[src/rtl/hazard_ctrl_mc_if.sv]
// Control bundle between the 5-stage datapath and the hazard controller.
// The datapath owns the master side, the controller the slave side.
interface hazard_ctrl_mc_if #(
    parameter int REG_ADDR_W = 5,
    parameter int NUM_REGS   = 32,
    parameter int MC_MAX     = 2
);
    localparam int CNT_W = $clog2(MC_MAX + 1);

    logic                  instr_hit_f_i;
    logic [REG_ADDR_W-1:0] rs1_d_i, rs2_d_i, rd_d_i;
    logic                  mc_op_d_i;
    logic [REG_ADDR_W-1:0] rs1_e_i, rs2_e_i, rd_e_i;
    logic                  load_e_i;
    logic                  mc_issue_e_i;
    logic                  redirect_e_i;
    logic                  ic_repl_permit_i;
    logic [REG_ADDR_W-1:0] rd_m_i, rd_w_i;
    logic                  reg_write_m_i, reg_write_w_i;
    logic                  mc_done_i;
    logic [REG_ADDR_W-1:0] mc_rd_i;

    logic                  stall_f_o, stall_d_o, stall_e_o, stall_m_o, stall_w_o;
    logic                  flush_d_o, flush_e_o;
    logic [1:0]            forward_a_e_o, forward_b_e_o;
    logic [NUM_REGS-1:0]   sb_busy_o;
    logic [CNT_W-1:0]      mc_count_o;
    logic                  redirect_pend_o;
    logic                  sb_err_o;

    modport slave (
        input  instr_hit_f_i, rs1_d_i, rs2_d_i, rd_d_i, mc_op_d_i,
               rs1_e_i, rs2_e_i, rd_e_i, load_e_i, mc_issue_e_i,
               redirect_e_i, ic_repl_permit_i, rd_m_i, rd_w_i,
               reg_write_m_i, reg_write_w_i, mc_done_i, mc_rd_i,
        output stall_f_o, stall_d_o, stall_e_o, stall_m_o, stall_w_o,
               flush_d_o, flush_e_o, forward_a_e_o, forward_b_e_o,
               sb_busy_o, mc_count_o, redirect_pend_o, sb_err_o
    );

    modport master (
        output instr_hit_f_i, rs1_d_i, rs2_d_i, rd_d_i, mc_op_d_i,
               rs1_e_i, rs2_e_i, rd_e_i, load_e_i, mc_issue_e_i,
               redirect_e_i, ic_repl_permit_i, rd_m_i, rd_w_i,
               reg_write_m_i, reg_write_w_i, mc_done_i, mc_rd_i,
        input  stall_f_o, stall_d_o, stall_e_o, stall_m_o, stall_w_o,
               flush_d_o, flush_e_o, forward_a_e_o, forward_b_e_o,
               sb_busy_o, mc_count_o, redirect_pend_o, sb_err_o
    );
endinterface

[src/rtl/hazard_ctrl_mc.sv]
// Hazard controller: forwarding, load-use, multi-cycle scoreboard with
// in-flight limit, and deferral of redirect flushes across unabortable I-cache refills.
module hazard_ctrl_mc #(
    parameter int REG_ADDR_W = 5,
    parameter int NUM_REGS   = 32,
    parameter int MC_MAX     = 2
) (
    input  logic             clk_i,
    input  logic             reset_i,
    hazard_ctrl_mc_if.slave  hz
);
    localparam int CNT_W = $clog2(MC_MAX + 1);

    typedef enum logic {IDLE, PEND} state_e;

    state_e                state_q;
    logic                  pend_q;
    logic [NUM_REGS-1:0]   busy_q, busy_d;
    logic [CNT_W-1:0]      count_q, count_d;
    logic                  err_q, err_d;

    logic miss, pend, load_use, sb_haz, mc_full, haz_d;
    logic busy_src, issue_match, mc_at_max;
    logic issue_acc, done_ok, done_bad;

    function automatic logic [1:0] fwd_sel(
        input logic [REG_ADDR_W-1:0] rs,
        input logic [REG_ADDR_W-1:0] rd_m,
        input logic                  we_m,
        input logic [REG_ADDR_W-1:0] rd_w,
        input logic                  we_w
    );
        logic [1:0] sel;
        sel = 2'b00;
        if (rs != '0) begin
            if (we_m && rd_m == rs)      sel = 2'b10;
            else if (we_w && rd_w == rs) sel = 2'b01;
        end
        return sel;
    endfunction

    assign hz.forward_a_e_o = fwd_sel(hz.rs1_e_i, hz.rd_m_i, hz.reg_write_m_i,
                                      hz.rd_w_i, hz.reg_write_w_i);
    assign hz.forward_b_e_o = fwd_sel(hz.rs2_e_i, hz.rd_m_i, hz.reg_write_m_i,
                                      hz.rd_w_i, hz.reg_write_w_i);

    assign miss      = ~hz.instr_hit_f_i;
    assign pend      = (state_q == PEND);
    assign mc_at_max = (count_q == CNT_W'(MC_MAX));

    assign load_use = hz.load_e_i && (hz.rd_e_i != '0) &&
                      ((hz.rs1_d_i == hz.rd_e_i) || (hz.rs2_d_i == hz.rd_e_i));

    // x0 is never tracked, so only nonzero D-stage indices may raise a hazard.
    assign busy_src = ((hz.rs1_d_i != '0) && busy_q[hz.rs1_d_i]) ||
                      ((hz.rs2_d_i != '0) && busy_q[hz.rs2_d_i]) ||
                      ((hz.rd_d_i  != '0) && busy_q[hz.rd_d_i]);
    assign issue_match = hz.mc_issue_e_i && (hz.rd_e_i != '0) &&
                         ((hz.rd_e_i == hz.rs1_d_i) || (hz.rd_e_i == hz.rs2_d_i) ||
                          (hz.rd_e_i == hz.rd_d_i));
    assign sb_haz  = busy_src || issue_match;
    assign mc_full = hz.mc_op_d_i && mc_at_max;
    assign haz_d   = load_use || sb_haz || mc_full;

    assign hz.stall_f_o = (haz_d || miss) && !hz.redirect_e_i && !pend;
    assign hz.stall_d_o = haz_d || miss;
    assign hz.stall_e_o = miss;
    assign hz.stall_m_o = miss;
    assign hz.stall_w_o = miss;
    assign hz.flush_d_o = (hz.redirect_e_i && !pend) || (pend && !miss);
    assign hz.flush_e_o = (haz_d && !miss) ||
                          (hz.redirect_e_i && !pend && (!miss || hz.ic_repl_permit_i)) ||
                          (pend && !miss);

    assign issue_acc = hz.mc_issue_e_i && (hz.rd_e_i != '0) && !hz.stall_e_o && !hz.flush_e_o;
    assign done_ok   = hz.mc_done_i && busy_q[hz.mc_rd_i] && (count_q != '0);
    assign done_bad  = hz.mc_done_i && !done_ok;

    // Clear before set so a same-cycle set on the same register wins.
    always_comb begin
        busy_d  = busy_q;
        count_d = count_q;
        err_d   = err_q;
        if (done_ok)   busy_d[hz.mc_rd_i] = 1'b0;
        if (issue_acc) busy_d[hz.rd_e_i]  = 1'b1;
        if (issue_acc && !done_ok && !mc_at_max)
            count_d = count_q + CNT_W'(1);
        else if (done_ok && !issue_acc)
            count_d = count_q - CNT_W'(1);
        if (done_bad || (issue_acc && mc_at_max))
            err_d = 1'b1;
    end

    always_ff @(posedge clk_i) begin
        if (reset_i) begin
            busy_q  <= '0;
            count_q <= '0;
            err_q   <= 1'b0;
        end else begin
            busy_q  <= busy_d;
            count_q <= count_d;
            err_q   <= err_d;
        end
    end

    // While PEND, E is stalled on the same redirect, so redirect_e_i is ignored.
    always_ff @(posedge clk_i) begin
        if (reset_i) begin
            state_q <= IDLE;
            pend_q  <= 1'b0;
        end else begin
            case (state_q)
                IDLE: if (hz.redirect_e_i && miss && !hz.ic_repl_permit_i) begin
                    state_q <= PEND;
                    pend_q  <= 1'b1;
                end
                PEND: if (!miss) begin
                    state_q <= IDLE;
                    pend_q  <= 1'b0;
                end
                default: begin
                    state_q <= IDLE;
                    pend_q  <= 1'b0;
                end
            endcase
        end
    end

    assign hz.sb_busy_o       = busy_q;
    assign hz.mc_count_o      = count_q;
    assign hz.redirect_pend_o = pend_q;
    assign hz.sb_err_o        = err_q;
endmodule

[src/flat_wrapper.sv]
// flat-port wrapper written by rule: the top's interface ports become plain ports
module hazard_ctrl_mc_flat 
#(
    parameter int REG_ADDR_W = 5,
    parameter int NUM_REGS   = 32,
    parameter int MC_MAX     = 2
)
  (clk_i, reset_i, hz_instr_hit_f_i, hz_rs1_d_i, hz_rs2_d_i, hz_rd_d_i, hz_mc_op_d_i, hz_rs1_e_i, hz_rs2_e_i, hz_rd_e_i, hz_load_e_i, hz_mc_issue_e_i, hz_redirect_e_i, hz_ic_repl_permit_i, hz_rd_m_i, hz_rd_w_i, hz_reg_write_m_i, hz_reg_write_w_i, hz_mc_done_i, hz_mc_rd_i, hz_stall_f_o, hz_stall_d_o, hz_stall_e_o, hz_stall_m_o, hz_stall_w_o, hz_flush_d_o, hz_flush_e_o, hz_forward_a_e_o, hz_forward_b_e_o, hz_sb_busy_o, hz_mc_count_o, hz_redirect_pend_o, hz_sb_err_o);
  hazard_ctrl_mc_if #(.REG_ADDR_W(REG_ADDR_W), .NUM_REGS(NUM_REGS), .MC_MAX(MC_MAX)) hz_i ();
  input  logic clk_i;
  input  logic reset_i;
  input wire logic [$bits(hz_i.instr_hit_f_i)-1:0] hz_instr_hit_f_i;
  input wire logic [$bits(hz_i.rs1_d_i)-1:0] hz_rs1_d_i;
  input wire logic [$bits(hz_i.rs2_d_i)-1:0] hz_rs2_d_i;
  input wire logic [$bits(hz_i.rd_d_i)-1:0] hz_rd_d_i;
  input wire logic [$bits(hz_i.mc_op_d_i)-1:0] hz_mc_op_d_i;
  input wire logic [$bits(hz_i.rs1_e_i)-1:0] hz_rs1_e_i;
  input wire logic [$bits(hz_i.rs2_e_i)-1:0] hz_rs2_e_i;
  input wire logic [$bits(hz_i.rd_e_i)-1:0] hz_rd_e_i;
  input wire logic [$bits(hz_i.load_e_i)-1:0] hz_load_e_i;
  input wire logic [$bits(hz_i.mc_issue_e_i)-1:0] hz_mc_issue_e_i;
  input wire logic [$bits(hz_i.redirect_e_i)-1:0] hz_redirect_e_i;
  input wire logic [$bits(hz_i.ic_repl_permit_i)-1:0] hz_ic_repl_permit_i;
  input wire logic [$bits(hz_i.rd_m_i)-1:0] hz_rd_m_i;
  input wire logic [$bits(hz_i.rd_w_i)-1:0] hz_rd_w_i;
  input wire logic [$bits(hz_i.reg_write_m_i)-1:0] hz_reg_write_m_i;
  input wire logic [$bits(hz_i.reg_write_w_i)-1:0] hz_reg_write_w_i;
  input wire logic [$bits(hz_i.mc_done_i)-1:0] hz_mc_done_i;
  input wire logic [$bits(hz_i.mc_rd_i)-1:0] hz_mc_rd_i;
  output wire logic [$bits(hz_i.stall_f_o)-1:0] hz_stall_f_o;
  output wire logic [$bits(hz_i.stall_d_o)-1:0] hz_stall_d_o;
  output wire logic [$bits(hz_i.stall_e_o)-1:0] hz_stall_e_o;
  output wire logic [$bits(hz_i.stall_m_o)-1:0] hz_stall_m_o;
  output wire logic [$bits(hz_i.stall_w_o)-1:0] hz_stall_w_o;
  output wire logic [$bits(hz_i.flush_d_o)-1:0] hz_flush_d_o;
  output wire logic [$bits(hz_i.flush_e_o)-1:0] hz_flush_e_o;
  output wire logic [$bits(hz_i.forward_a_e_o)-1:0] hz_forward_a_e_o;
  output wire logic [$bits(hz_i.forward_b_e_o)-1:0] hz_forward_b_e_o;
  output wire logic [$bits(hz_i.sb_busy_o)-1:0] hz_sb_busy_o;
  output wire logic [$bits(hz_i.mc_count_o)-1:0] hz_mc_count_o;
  output wire logic [$bits(hz_i.redirect_pend_o)-1:0] hz_redirect_pend_o;
  output wire logic [$bits(hz_i.sb_err_o)-1:0] hz_sb_err_o;
  assign hz_i.instr_hit_f_i = hz_instr_hit_f_i;
  assign hz_i.rs1_d_i = hz_rs1_d_i;
  assign hz_i.rs2_d_i = hz_rs2_d_i;
  assign hz_i.rd_d_i = hz_rd_d_i;
  assign hz_i.mc_op_d_i = hz_mc_op_d_i;
  assign hz_i.rs1_e_i = hz_rs1_e_i;
  assign hz_i.rs2_e_i = hz_rs2_e_i;
  assign hz_i.rd_e_i = hz_rd_e_i;
  assign hz_i.load_e_i = hz_load_e_i;
  assign hz_i.mc_issue_e_i = hz_mc_issue_e_i;
  assign hz_i.redirect_e_i = hz_redirect_e_i;
  assign hz_i.ic_repl_permit_i = hz_ic_repl_permit_i;
  assign hz_i.rd_m_i = hz_rd_m_i;
  assign hz_i.rd_w_i = hz_rd_w_i;
  assign hz_i.reg_write_m_i = hz_reg_write_m_i;
  assign hz_i.reg_write_w_i = hz_reg_write_w_i;
  assign hz_i.mc_done_i = hz_mc_done_i;
  assign hz_i.mc_rd_i = hz_mc_rd_i;
  assign hz_stall_f_o = hz_i.stall_f_o;
  assign hz_stall_d_o = hz_i.stall_d_o;
  assign hz_stall_e_o = hz_i.stall_e_o;
  assign hz_stall_m_o = hz_i.stall_m_o;
  assign hz_stall_w_o = hz_i.stall_w_o;
  assign hz_flush_d_o = hz_i.flush_d_o;
  assign hz_flush_e_o = hz_i.flush_e_o;
  assign hz_forward_a_e_o = hz_i.forward_a_e_o;
  assign hz_forward_b_e_o = hz_i.forward_b_e_o;
  assign hz_sb_busy_o = hz_i.sb_busy_o;
  assign hz_mc_count_o = hz_i.mc_count_o;
  assign hz_redirect_pend_o = hz_i.redirect_pend_o;
  assign hz_sb_err_o = hz_i.sb_err_o;
  hazard_ctrl_mc #(.REG_ADDR_W(REG_ADDR_W), .NUM_REGS(NUM_REGS), .MC_MAX(MC_MAX)) u_core (.clk_i(clk_i), .reset_i(reset_i), .hz(hz_i));
endmodule
[config.mk]
export PLATFORM = asap7
export DESIGN_NAME = hazard_ctrl_mc_flat
export DESIGN_NICKNAME = d
export VERILOG_FILES = /design/src/rtl/hazard_ctrl_mc_if.sv /design/src/rtl/hazard_ctrl_mc.sv /design/src/flat_wrapper.sv
export SDC_FILE = /design/constraint.sdc
export NUM_CORES = 1
export LEC_CHECK = 0
export ABC_CLOCK_PERIOD_IN_PS = 260
export BUFFER_PORTS_ARGS = -buffer_cell BUFx2_ASAP7_75t_R
export CORE_ASPECT_RATIO = 1.4
export CORE_MARGIN = 1
export CORE_UTILIZATION = 51
export CORNER = BC
export DETAILED_ROUTE_END_ITERATION = 12
export MAX_ROUTING_LAYER = M5
export PLACE_DENSITY = 0.89
export SLEW_MARGIN = 10
export SYNTH_ARGS = -nofsm -noshare
export SYNTH_HDL_FRONTEND = slang
export SYNTH_SLANG_ARGS = --single-unit
[constraint.sdc]
# times in ps, capacitances in fF
create_clock -name clk_i -period 260 [get_ports clk_i]
set_input_delay 52 -clock clk_i [delete_from_list [all_inputs] [get_ports clk_i]]
set_output_delay 52 -clock clk_i [all_outputs]
set_load 10 [all_outputs]
Word level (Yosys, flattened, before mapping)
Index checks and enable logic that the tools add are counted.
Operators by class
  multiplexer cells: 28
  equal/unequal tests: 12
  $add $sub $neg: 2
  bitwise gates (word level): 5
  order comparisons: 7
  reductions and logical operators: 61
Operators with widths (count)
  32-bit two-way mux: 2
  5-bit equality test: 9
  32-bit bitwise AND: 1
  32-bit inverter: 1
  32-bit OR: 1
  1-bit logical AND: 31
  5-bit by 6-bit less-than comparator with 1-bit output (second input constant): 5
  5-bit nonzero test: 6
  1-bit binary-select mux with 5-bit select: 4
  1-bit logical OR: 14
  1-bit two-way mux: 12
  2-bit two-way mux: 6
  1-bit demux with 5-bit select: 2
  5-bit by 1-bit >= comparator with 1-bit output (second input constant): 2
  1-bit zero test: 7
  1-bit one-hot mux with 2 select lines: 2
  2-bit nonzero test: 2
  2-bit by 1-bit adder with 2-bit output (second input constant): 1
  2-bit equality test (second input constant): 1
  2-bit by 1-bit inequality test with 1-bit output (second input constant): 1
  2-bit inequality test (second input constant): 1
  1-bit inverter: 2
  2-bit AND reduction: 1
  2-bit by 1-bit subtractor with 2-bit output (second input constant): 1
Word-level totals
  bits in registers: 37
  output and inout port bits: 47
  word-level logic and storage cells: 120

Logic depth before layout (Yosys ltp)
Gate-level depths: netlist (run 1).
  depth in word-level cells: 17
  depth in mapped cells: 11

Least setup slack after synthesis (run 1)
No wires, ideal clock.
  path kind: reg-to-output
  start: reg u_core.busy_q[10], in the netlist u_core.hz.sb_busy_o[10]
  end: out hz_stall_f_o
  required time: 208.0 ps
  cell stages (with the launch flop): 9
  arrival time: 235.2 ps
  slack: -27.2 ps
  cell sequence: DFFHQNx1 INVx1 OA21x2 OR3x1 AND5x1 AOI221x1 AND3x1 NAND2x1 OA211x2
On the way
  longest elaborated chain between the ends: 11
  elaborated cells between the ends (all ways): 17
  classes of those cells: 6 x mux; 11 x reduce/logical
RTL lines
  start, declared: RTL line hazard_ctrl_mc.sv:18  | logic [NUM_REGS-1:0] busy_q, busy_d;
  start signal, assigned: RTL line hazard_ctrl_mc.sv:100  | busy_q <= busy_d;
  1-bit binary-select mux with 5-bit select (on tied branches): RTL line hazard_ctrl_mc.sv:55, hazard_ctrl_mc.sv:56
  1-bit two-way mux (on tied branches): RTL line hazard_ctrl_mc.sv:55, hazard_ctrl_mc.sv:56
  1-bit logical AND (on tied branches): RTL line hazard_ctrl_mc.sv:55, hazard_ctrl_mc.sv:56
  1-bit logical OR: RTL line hazard_ctrl_mc.sv:55  | assign busy_src = ((hz.rs1_d_i != '0) && busy_q[hz.rs1_d_i]) ||
  1-bit logical OR *: RTL line hazard_ctrl_mc.sv:56  | ((hz.rs2_d_i != '0) && busy_q[hz.rs2_d_i]) ||
  1-bit logical OR *: RTL line hazard_ctrl_mc.sv:61  | assign sb_haz = busy_src || issue_match;
  1-bit logical OR * (2 in a row): RTL line hazard_ctrl_mc.sv:63  | assign haz_d = load_use || sb_haz || mc_full;
  1-bit logical OR *: RTL line hazard_ctrl_mc.sv:65  | assign hz.stall_f_o = (haz_d || miss) && !hz.redirect_e_i && !pend;
  1-bit logical AND * (2 in a row): RTL line hazard_ctrl_mc.sv:65
  end, declared: RTL line flat_wrapper.sv:30  | output wire logic [$bits(hz_i.stall_f_o)-1:0] hz_stall_f_o;
Every way passes the cells marked *; elsewhere a longest branch is shown, timed or not. The select of a mux whose other input is x is not followed.

Worst setup path in the final report (run 1)
  start: reg u_core.busy_q[31], in the netlist u_core.hz.sb_busy_o[31]
  end: out hz_stall_f_o
The elaborated chain is that of the path after synthesis.

==> flow_summary_export.csv, run 1 <==
group,metric,value,unit
status,status,"finished with violations",
status,violations,"negative setup slack",
cts,cts-root-buf,"BUFx4",
floorplan,die_width,11.3,µm
sta,fin_tns_setup,-239,ps
yosys,ys_ff_latch,37,
global_route,grt_max_degree,37,
global_route,use_m3,31.3,%
yosys,synth.net_count,627,
global_route,gr-usage-m4,2.54,%
drt,vias_per_cell,7.31,
critical_path,path_cells,"AND2x2 > AO21x1 > AO222x2 > OR4x1 > AND4x1 > AND2x2 > NAND2x2 > OA211x2 > BUFx6f",
global_route,grt_use_total,17.4,%
sta,post-route-period-util,124,%
yosys,ys_warn_count,1,
pwr,ir_drop,3.90,mV
drt,dr_wl_m3,1.06,mm
cts,clk_pin_slew,18,ps
place,place_ws,-56.2,ps
cts,cts.sinks,37,
sta,finalCriticalPeriod,322,ps
cts,clk_latency,43,ps
cts,numCtsBuffers,5,
critical_path,max_stage_delay,51,ps
floorplan,io-pin-count,103,
global_route,top_usage_layer,"M3",
sta,hold_violations,0,
sta,worstMarginPinSlew,72.6,ps
floorplan,fp.dieH,15.1,µm
sta,drv_slew,0,
critical_path,worst_ep_arrival_time,270,ps
drt,ant_nets,0,
finish,design_area,82.4,µm²
worst_hold_path,hold_class,"primary input to register",
sta,skew,2.48,ps
pwr,powerDensity,8320,nW/µm²
cts,cts_buffer_depth,2,
drt,drt-initial-drc-count,166,
global_route,grt_pass1_vias,6006,
place,io_buffers,102,
finish,final_layout_size_suffix_gt1_share,56.2,%
drt,m2_length,519,µm
place,placed_cell_area,80.0,µm²
yosys,synth_area,62.1,µm²
global_route,grt_pass1_wl,2.90,mm
sta,maxSlewHeadroom,77.3,%
global_route,grt_overflow_total,0,
pwr,leakage,63.8,nW
yosys,synth_top_area_cell,"DFFHQNx1",
sta,fmax,3100,MHz
yosys,synth_cells,571,
yosys,seq_area_frac_synth,17.4,%
drt,routedWlPerCell,2.26,µm
yosys,synthTopCellsByArea,"DFFHQNx1 (17%), OA211x2 (7.3%), AND2x2 (7.2%)",
drt,vias,6260,
place,gp_congestion,0.729,
finish,diodes,0,
critical_path,endpoint_kind,"output pin",
global_route,grt_use_m2,24.7,%
yosys,syn_area_per_cell,0.109,µm²
floorplan,rows,48,
critical_path,crit_top_cell,"AND2x2",
yosys,async_flop_share,0,%
cts,cts_tree,"done",
yosys,synth.most_common_cell,"INVx1",
yosys,synth_common_cells,"INVx1 (70), AND2x2 (51), NAND2x1 (45)",
place,hpwl,1.53,mm
yosys,synth_top_area_share,17.4,%
drt,drc,0,
critical_path,critPathSlowestCell,"DFFHQNx2",
sta,setup-violations-final,22,
critical_path,critPathMaxFanout,4,
finish,synthToLayoutAreaGrowth,32.6,%
job,cap_violations,0,
cts,htreeDepth,2,
sta,fin_ws,-62.2,ps
critical_path,critPathRequiredTime,208,ps
floorplan,core,120,µm²
critical_path,setup.worst_path.start_class,"register",
yosys,ys.flop_type,"DFFHQNx1",
sta,rsz0062_at_grt,"true",
yosys,synth_cell_types,35,
floorplan,initial_core_util,51.6,%
drt,dr.pass1.iters,4,
critical_path,cp_num_buf_inv,1,
critical_path,critical-path-top-delay-family,"simple AND/OR/NAND/NOR gates",
floorplan,die_area,171,µm²
finish,finalNetCount,815,
drt,route.m4.wl,222,µm
critical_path,crit_type,"register to output pin",
drt,wirelength,1.93,mm
[where the power goes]
part	internal (mW)	leakage (nW)	switching [mW]	total, mW
Sequential	0.216	6.41	0.00162	0.218
Clock	0.108	0.973	0.0809	0.189
Combinational	0.141	56.4	0.138	0.279
Total	0.465	63.8	0.220	0.686
[area by class of cell]
type | count | area (µm²)
well taps | 96 | 2.80
repair buffers | 222 | 19.5
flip-flops and latches | 37 | 10.9
clock buffers | 7 | 1.06
multi-input cells | 422 | 44.7
clock inverters | 1 | 0.0729
inverters | 71 | 3.34
fillers | 544 | 38.0
[registers in the layout (all words and copies together), names as in the netlist]
| signal | flops |
|---|---|
| u_core.pend | 1 |
| u_core.hz.mc_count_o | 2 |
| u_core.hz.sb_busy_o | 32 |
| u_core.hz.redirect_pend_o | 1 |
| u_core.hz.sb_err_o | 1 |
[through the flow]
| step | util, % | cells | power, mW | hold WS, ps |
|---|---|---|---|---|
| 2_1_floorplan | - | 571 | 0.423 | 45.8 |
| 3_3_place_gp | 66.5 | 842 | 0.487 | 48.0 |
| 3_5_place_dp | 66.5 | 842 | 0.491 | 50.8 |
| 4_1_cts | 67.8 | 851 | 0.677 | 21.2 |
| 5_1_grt | 68.4 | 856 | 0.698 | 21.1 |
| 6_report | 68.4 | 856 | 0.686 | 21.8 |
[cell usage in the layout, fill, tap and decap left out, types with 3 or more instances in the layout]
cell type and count:
AND2x2 49, AND3x1 40, AND4x1 25, AND5x1 5, AO21x1 41, AO22x1 5
AO32x1 3, AOI211x1 4, AOI21x1 17, BUFx2 98, BUFx3 98, BUFx4 5
BUFx6f 26, DFFHQNx1 30, DFFHQNx2 7, INVx1 55, INVx2 16, NAND2x1 44
NOR2x1 26, OA211x2 39, OA21x2 42, OAI21x1 5, OR3x1 8, OR4x1 15
OR5x1 3, XNOR2x2 27, XOR2x2 7
[cell families after synthesis]
family,after synthesis,share of synthesized area (%)
AOI/OAI and AO/OA,163,28.7
and+or+nand+nor,225,34.0
xor gates and xnor gates,34,8.78
DFF,37,17.4
buffers and inverters,112,11.1
[per-layer routing]
layer | up-vias | part of all wire (%)
M5 | 0 | 6.9
M4 | 121 | 11
M3 | 572 | 55
M2 | 3202 | 27
M1 | 2365 | -
M6 | 0 | 0
M7 | - | 0
[path summary, 6_finish.rpt]
check	from	end	cells past startpoint	slack, ps
worst min-delay path	hz_instr_hit_f_i	u_core.pend	2	22
worst max-delay path	u_core.hz.sb_busy_o[31]	hz_stall_f_o	9	-62
worst min register to register	u_core.pend	u_core.pend	1	53
worst max register to register	u_core.hz.sb_busy_o[18]	u_core.hz.sb_busy_o[7]	10	-6
[what timing repair did]
item                       CTS  global route
gates cloned                 0             2
resized for setup           13            15
pin swaps                    6            14
setup endpoints to repair   13            37
setup buffers                1             5
hold buffers                 0             0
(Power assumes the default switching activity.)
==> run 2: changes to the inputs <==
--- a/config.mk
+++ b/config.mk
@@ -12,7 +12,6 @@
 export CORE_UTILIZATION = 51
 export CORNER = BC
 export DETAILED_ROUTE_END_ITERATION = 12
-export MAX_ROUTING_LAYER = M5
 export PLACE_DENSITY = 0.89
 export SLEW_MARGIN = 10
 export SYNTH_ARGS = -nofsm -noshare
==> run 2 against run 1 <==
- the flow still finishes with violations (negative setup slack)
- design area is 0.78% lower
- count of clock-buffer cells in the layout rose by 1
- critical path depth unchanged
- via count fell by 0.13%
- sequential cell count did not move
- sequential power barely moved
- non-clock buffer count shrank 5
- clock power is 5% lower
- clock skew is essentially flat
- global-route usage fell by 4.4 points
- first-iteration DRC count is 39% higher
==> flow_summary_export.csv, run 2 (synthesized netlist as in run 1, its figures left out) <==
group,metric,value,unit
floorplan,initial_core_util,51.6,%
floorplan,die_width,11.3,µm
global_route,grt_pass1_vias,5929,
floorplan,rows,48,
critical_path,path_cells,"AND2x2 > AO21x1 > AO222x2 > OR4x1 > AND4x1 > AND2x2 > NAND2x2 > OA211x2 > BUFx6f",
sta,fmax,3100,MHz
finish,largest_reg_flops,32,
place,placed_cell_area,79.7,µm²
critical_path,crit_type,"register to output pin",
cts,cts-root-buf,"BUFx4",
critical_path,worst_ep_arrival_time,270,ps
sta,finalCriticalPeriod,322,ps
worst_hold_path,hold_class,"primary input to register",
drt,drc,0,
finish,layout_commonest_cell,"BUFx2",
drt,drt-initial-drc-count,230,
cts,clk_pin_slew,17,ps
drt,wirelength,1.88,mm
finish,final_layout_size_suffix_gt1_share,55.5,%
drt,dr.pass1.iters,4,
job,cap_violations,0,
status,status,"finished with violations",
floorplan,fp.dieH,15.1,µm
critical_path,critPathSlowestCell,"DFFHQNx1",
finish,diodes,0,
place,hpwl,1.54,mm
sta,fin_ws,-62.1,ps
pwr,leakage,62.8,nW
cts,cts.sinks,37,
pwr,ir_drop,2.92,mV
critical_path,critical-path-top-delay-family,"simple AND/OR/NAND/NOR gates",
critical_path,max_stage_delay,49,ps
finish,fillers,548,
sta,setup-violations-final,13,
global_route,grt_use_total,13.1,%
finish,synthToLayoutAreaGrowth,31.6,%
drt,ant_nets,0,
place,placed_cells,838,
sta,fin_tns_setup,-196,ps
cts,clk_latency,43,ps
cts,cts_tree,"done",
global_route,grt_overflow_total,0,
drt,vias_per_cell,7.35,
finish,layout_common_cells,"BUFx2 (100), BUFx3 (93), INVx1 (55)",
finish,finalNetCount,810,
floorplan,io-pin-count,103,
sta,skew,2.52,ps
critical_path,endpoint_kind,"output pin",
cts,numCtsBuffers,5,
critical_path,setup.worst_path.start_class,"register",
floorplan,die_area,171,µm²
floorplan,core,120,µm²
drt,routedWlPerCell,2.20,µm
critical_path,crit_top_cell,"AND2x2",
global_route,grt_max_degree,37,
sta,post-route-period-util,124,%
cts,postCtsHoldBufs,0,
sta,hold_violations,0,
sta,maxSlewHeadroom,77.0,%
drt,vias,6252,
critical_path,critPathMaxFanout,4,
critical_path,cp_num_buf_inv,1,
sta,drv_slew,0,
cts,cts_buffer_depth,2,
sta,rsz0062_at_grt,"true",
place,gp_congestion,0.618,
finish,design_area,81.8,µm²
place,io_buffers,102,
global_route,grt_pass1_wl,2.84,mm
status,violations,"negative setup slack",
pwr,powerDensity,8250,nW/µm²
critical_path,critPathRequiredTime,208,ps
pwr,p_total,674,µW
finish,finalNonFillerCells,851,
cts,htreeDepth,2,
sta,worstMarginPinSlew,73.6,ps
-- run 2: report_power, final --
part | switching (mW) | total (mW) | internal, mW
Sequential | 0.00165 | 0.218 | 0.216
Combinational | 0.137 | 0.277 | 0.140
Clock | 0.0773 | 0.180 | 0.103
-- run 2: what timing repair did --
item                       in CTS  in global routing
resized for setup              11                 12
setup endpoints to repair       5                 38
gates cloned                    0                  2
pin swaps                       6                 11
setup buffers                   1                  3
-- run 2: final cells by class --
cell class / instances / area (µm²) / area share [%]
timing repair buffer: 217 / 19.0 / 23.2
clock buffer: 8 / 1.05 / 1.28
tap: 96 / 2.80 / 3.42
sequential: 37 / 10.8 / 13.3
inverter: 71 / 3.34 / 4.08
multi-input combinational: 422 / 44.7 / 54.7
-- run 2: layer usage --
layer	part of all wire [%]	routed length (µm)	GRT usage, %	up-vias
M5	5.3	99	4.78	0
M6	0	0	0	0
M3	55	1030	30.6	571
M7	0	0	0	-
M4	12	230	2.76	106
M1	-	-	-	2354
M2	27	513	24.4	3221
-- run 2: per-stage QoR --
stage          util (%)  hold slack, ps  setup WS, ps
2_1_floorplan         -            45.8         -11.8
3_3_place_gp       66.2            48.0         -52.4
3_5_place_dp       66.2            48.6         -55.9
4_1_cts            67.4            21.1         -58.6
5_1_grt            67.9            20.7         -66.2
6_report           67.9            21.2         -62.1
-- run 2: worst paths after layout --
kind	from	to	slack [ps]	cells past startpoint
max	u_core.hz.sb_busy_o[31]	hz_stall_f_o	-62	9
min	hz_instr_hit_f_i	u_core.pend	21	2
max reg2reg	u_core.hz.sb_busy_o[18]	u_core.hz.sb_busy_o[31]	-4	10
min reg2reg	u_core.pend	u_core.pend	51	1
==> run 3: changes to the inputs <==
--- a/config.mk
+++ b/config.mk
@@ -6,7 +6,7 @@
 export NUM_CORES = 1
 export LEC_CHECK = 0
 export ABC_CLOCK_PERIOD_IN_PS = 260
-export BUFFER_PORTS_ARGS = -buffer_cell BUFx2_ASAP7_75t_R
+export BUFFER_PORTS_ARGS = -buffer_cell BUFx3_ASAP7_75t_R
 export CORE_ASPECT_RATIO = 1.4
 export CORE_MARGIN = 1
 export CORE_UTILIZATION = 51
==> run 3 against run 2 <==
- non-clock buffer count increased by 1
- worst setup slack got worse by 1.8 ps
- power is 9.0% higher
- sequential cell count is the same
- critical endpoint unchanged
- wire length increased by 2.3%
- the flow still finishes with violations (negative setup slack)
- largest power group unchanged
- critical path type unchanged
- core utilization increased by 1.4 points
- die area unchanged
- count of clock-buffer cells in the layout is the same
- sequential power is essentially flat
- maximum frequency is 0.55% lower
==> flow_summary_export.csv, run 3 (synthesized netlist as in run 1, its figures left out) <==
group,metric,value,unit
finish,layout_common_cells,"BUFx3 (197), INVx1 (54), AND2x2 (49)",
critical_path,critPathMaxFanout,4,
drt,drc,0,
cts,cts.sinks,37,
critical_path,critical-path-top-delay-family,"simple AND/OR/NAND/NOR gates",
sta,finalCriticalPeriod,324,ps
critical_path,crit_top_cell,"AND2x2",
drt,drt-initial-drc-count,178,
place,placed_cells,839,
floorplan,die_area,171,µm²
finish,fillers,535,
status,violations,"negative setup slack",
drt,vias,6246,
place,gp_congestion,0.659,
critical_path,max_stage_delay,50,ps
critical_path,endpoint_kind,"output pin",
sta,drv_slew,0,
finish,largest_reg_flops,32,
cts,htreeDepth,2,
global_route,grt_overflow_total,0,
finish,finalNonFillerCells,852,
global_route,grt_use_total,13.3,%
floorplan,rows,48,
floorplan,io-pin-count,103,
cts,cts_buffer_depth,2,
finish,final_layout_size_suffix_gt1_share,56.1,%
place,io_buffers,102,
drt,routedWlPerCell,2.25,µm
cts,numCtsBuffers,5,
cts,cts_tree,"done",
critical_path,path_cells,"AND2x2 > AO21x1 > AO222x2 > OR4x1 > AND4x1 > AND2x2 > NAND2x2 > OA211x2 > BUFx6f",
worst_hold_path,hold_class,"primary input to register",
cts,postCtsHoldBufs,0,
global_route,grt_pass1_wl,2.87,mm
drt,ant_nets,0,
cts,clk_pin_slew,18,ps
critical_path,critPathRequiredTime,208,ps
finish,seq_area,10.9,µm²
global_route,grt_max_degree,37,
sta,skew,2.80,ps
floorplan,fp.dieH,15.1,µm
finish,multi_input_area,44.7,µm²
status,status,"finished with violations",
sta,rsz0062_at_grt,"true",
critical_path,critPathSlowestCell,"DFFHQNx1",
drt,wirelength,1.92,mm
floorplan,initial_core_util,51.6,%
pwr,ir_drop,3.97,mV
finish,diodes,0,
global_route,grt_pass1_vias,5983,
critical_path,setup.worst_path.start_class,"register",
sta,fmax,3090,MHz
sta,whs,17.5,ps
finish,utilization,69.3,%
finish,finalNetCount,811,
pwr,leakage,65.4,nW
floorplan,core,120,µm²
finish,layout_commonest_cell,"BUFx3",
sta,setup-violations-final,18,
drt,dr.pass1.iters,4,
drt,vias_per_cell,7.33,
finish,synthToLayoutAreaGrowth,34.4,%
cts,clk_latency,43,ps
floorplan,die_width,11.3,µm
cts,cts-root-buf,"BUFx4",
critical_path,crit_type,"register to output pin",
sta,fin_ws,-63.9,ps
sta,worstMarginPinSlew,72.4,ps
critical_path,worst_ep_arrival_time,272,ps
place,hpwl,1.56,mm
pwr,powerDensity,8810,nW/µm²
sta,maxSlewHeadroom,77.4,%
job,cap_violations,0,
sta,hold_violations,0,
sta,post-route-period-util,125,%
critical_path,cp_num_buf_inv,1,
run 3: power by group:
group | switching (mW) | internal, mW | total [mW]
clock | 0.0812 | 0.149 | 0.230
combinational | 0.138 | 0.150 | 0.288
sequential | 0.00163 | 0.216 | 0.218
run 3: final timing paths:
check / startpoint / endpoint / slack [ps] / cells after the start
worst max-delay path: u_core.hz.sb_busy_o[31] / hz_stall_f_o / -64 / 9
worst min-delay path: hz_instr_hit_f_i / u_core.pend / 17 / 2
worst max register to register: u_core.hz.sb_busy_o[7] / u_core.hz.sb_busy_o[27] / -8 / 10
worst min register to register: u_core.pend / u_core.pend / 52 / 1
run 3: repair_timing:
item	CTS	global route
pin swaps	6	19
setup endpoints to repair	6	32
gates cloned	0	2
setup buffers	1	5
gates resized for setup	9	15
run 3: worst register-to-register path: cells and delay by family (launching register included):
kind,cells,stage delay (ps)
buffers and inverters,2,37
AO/OA/AOI/OAI,4,73
AND/OR/NAND/NOR,4,101
flip-flops,1,52
run 3: final cells by class:
class / count / share of cell area, %
clock buffer: 8 / 1.69
inverter: 71 / 4.02
multi-input combinational: 422 / 53.6
sequential: 37 / 13.0
tap: 96 / 3.35
timing repair buffer: 218 / 24.3
run 3: stage by stage:
step	setup slack (ps)	cell area [µm²]	total power [mW]	TNS (ps)
after floorplan	-11.8	63.7	0.423	-57.5
final	-63.9	83.5	0.735	-248
after global routing	-66.2	83.5	0.748	-345
after detailed placement	-42.5	81.0	0.503	-1099
after CTS	-58.6	82.8	0.728	-167
after global placement	-38.8	81.0	0.498	-1050
run 3: per-layer routing:
layer  routed length, µm  up-vias  track usage, %
M7                     0        -               0
M6                     0        0               0
M5                   125        0            5.79
M4                   227      146            2.90
M3                  1060      567            31.4
M2                   503     3177            23.6
M1                     -     2356               -
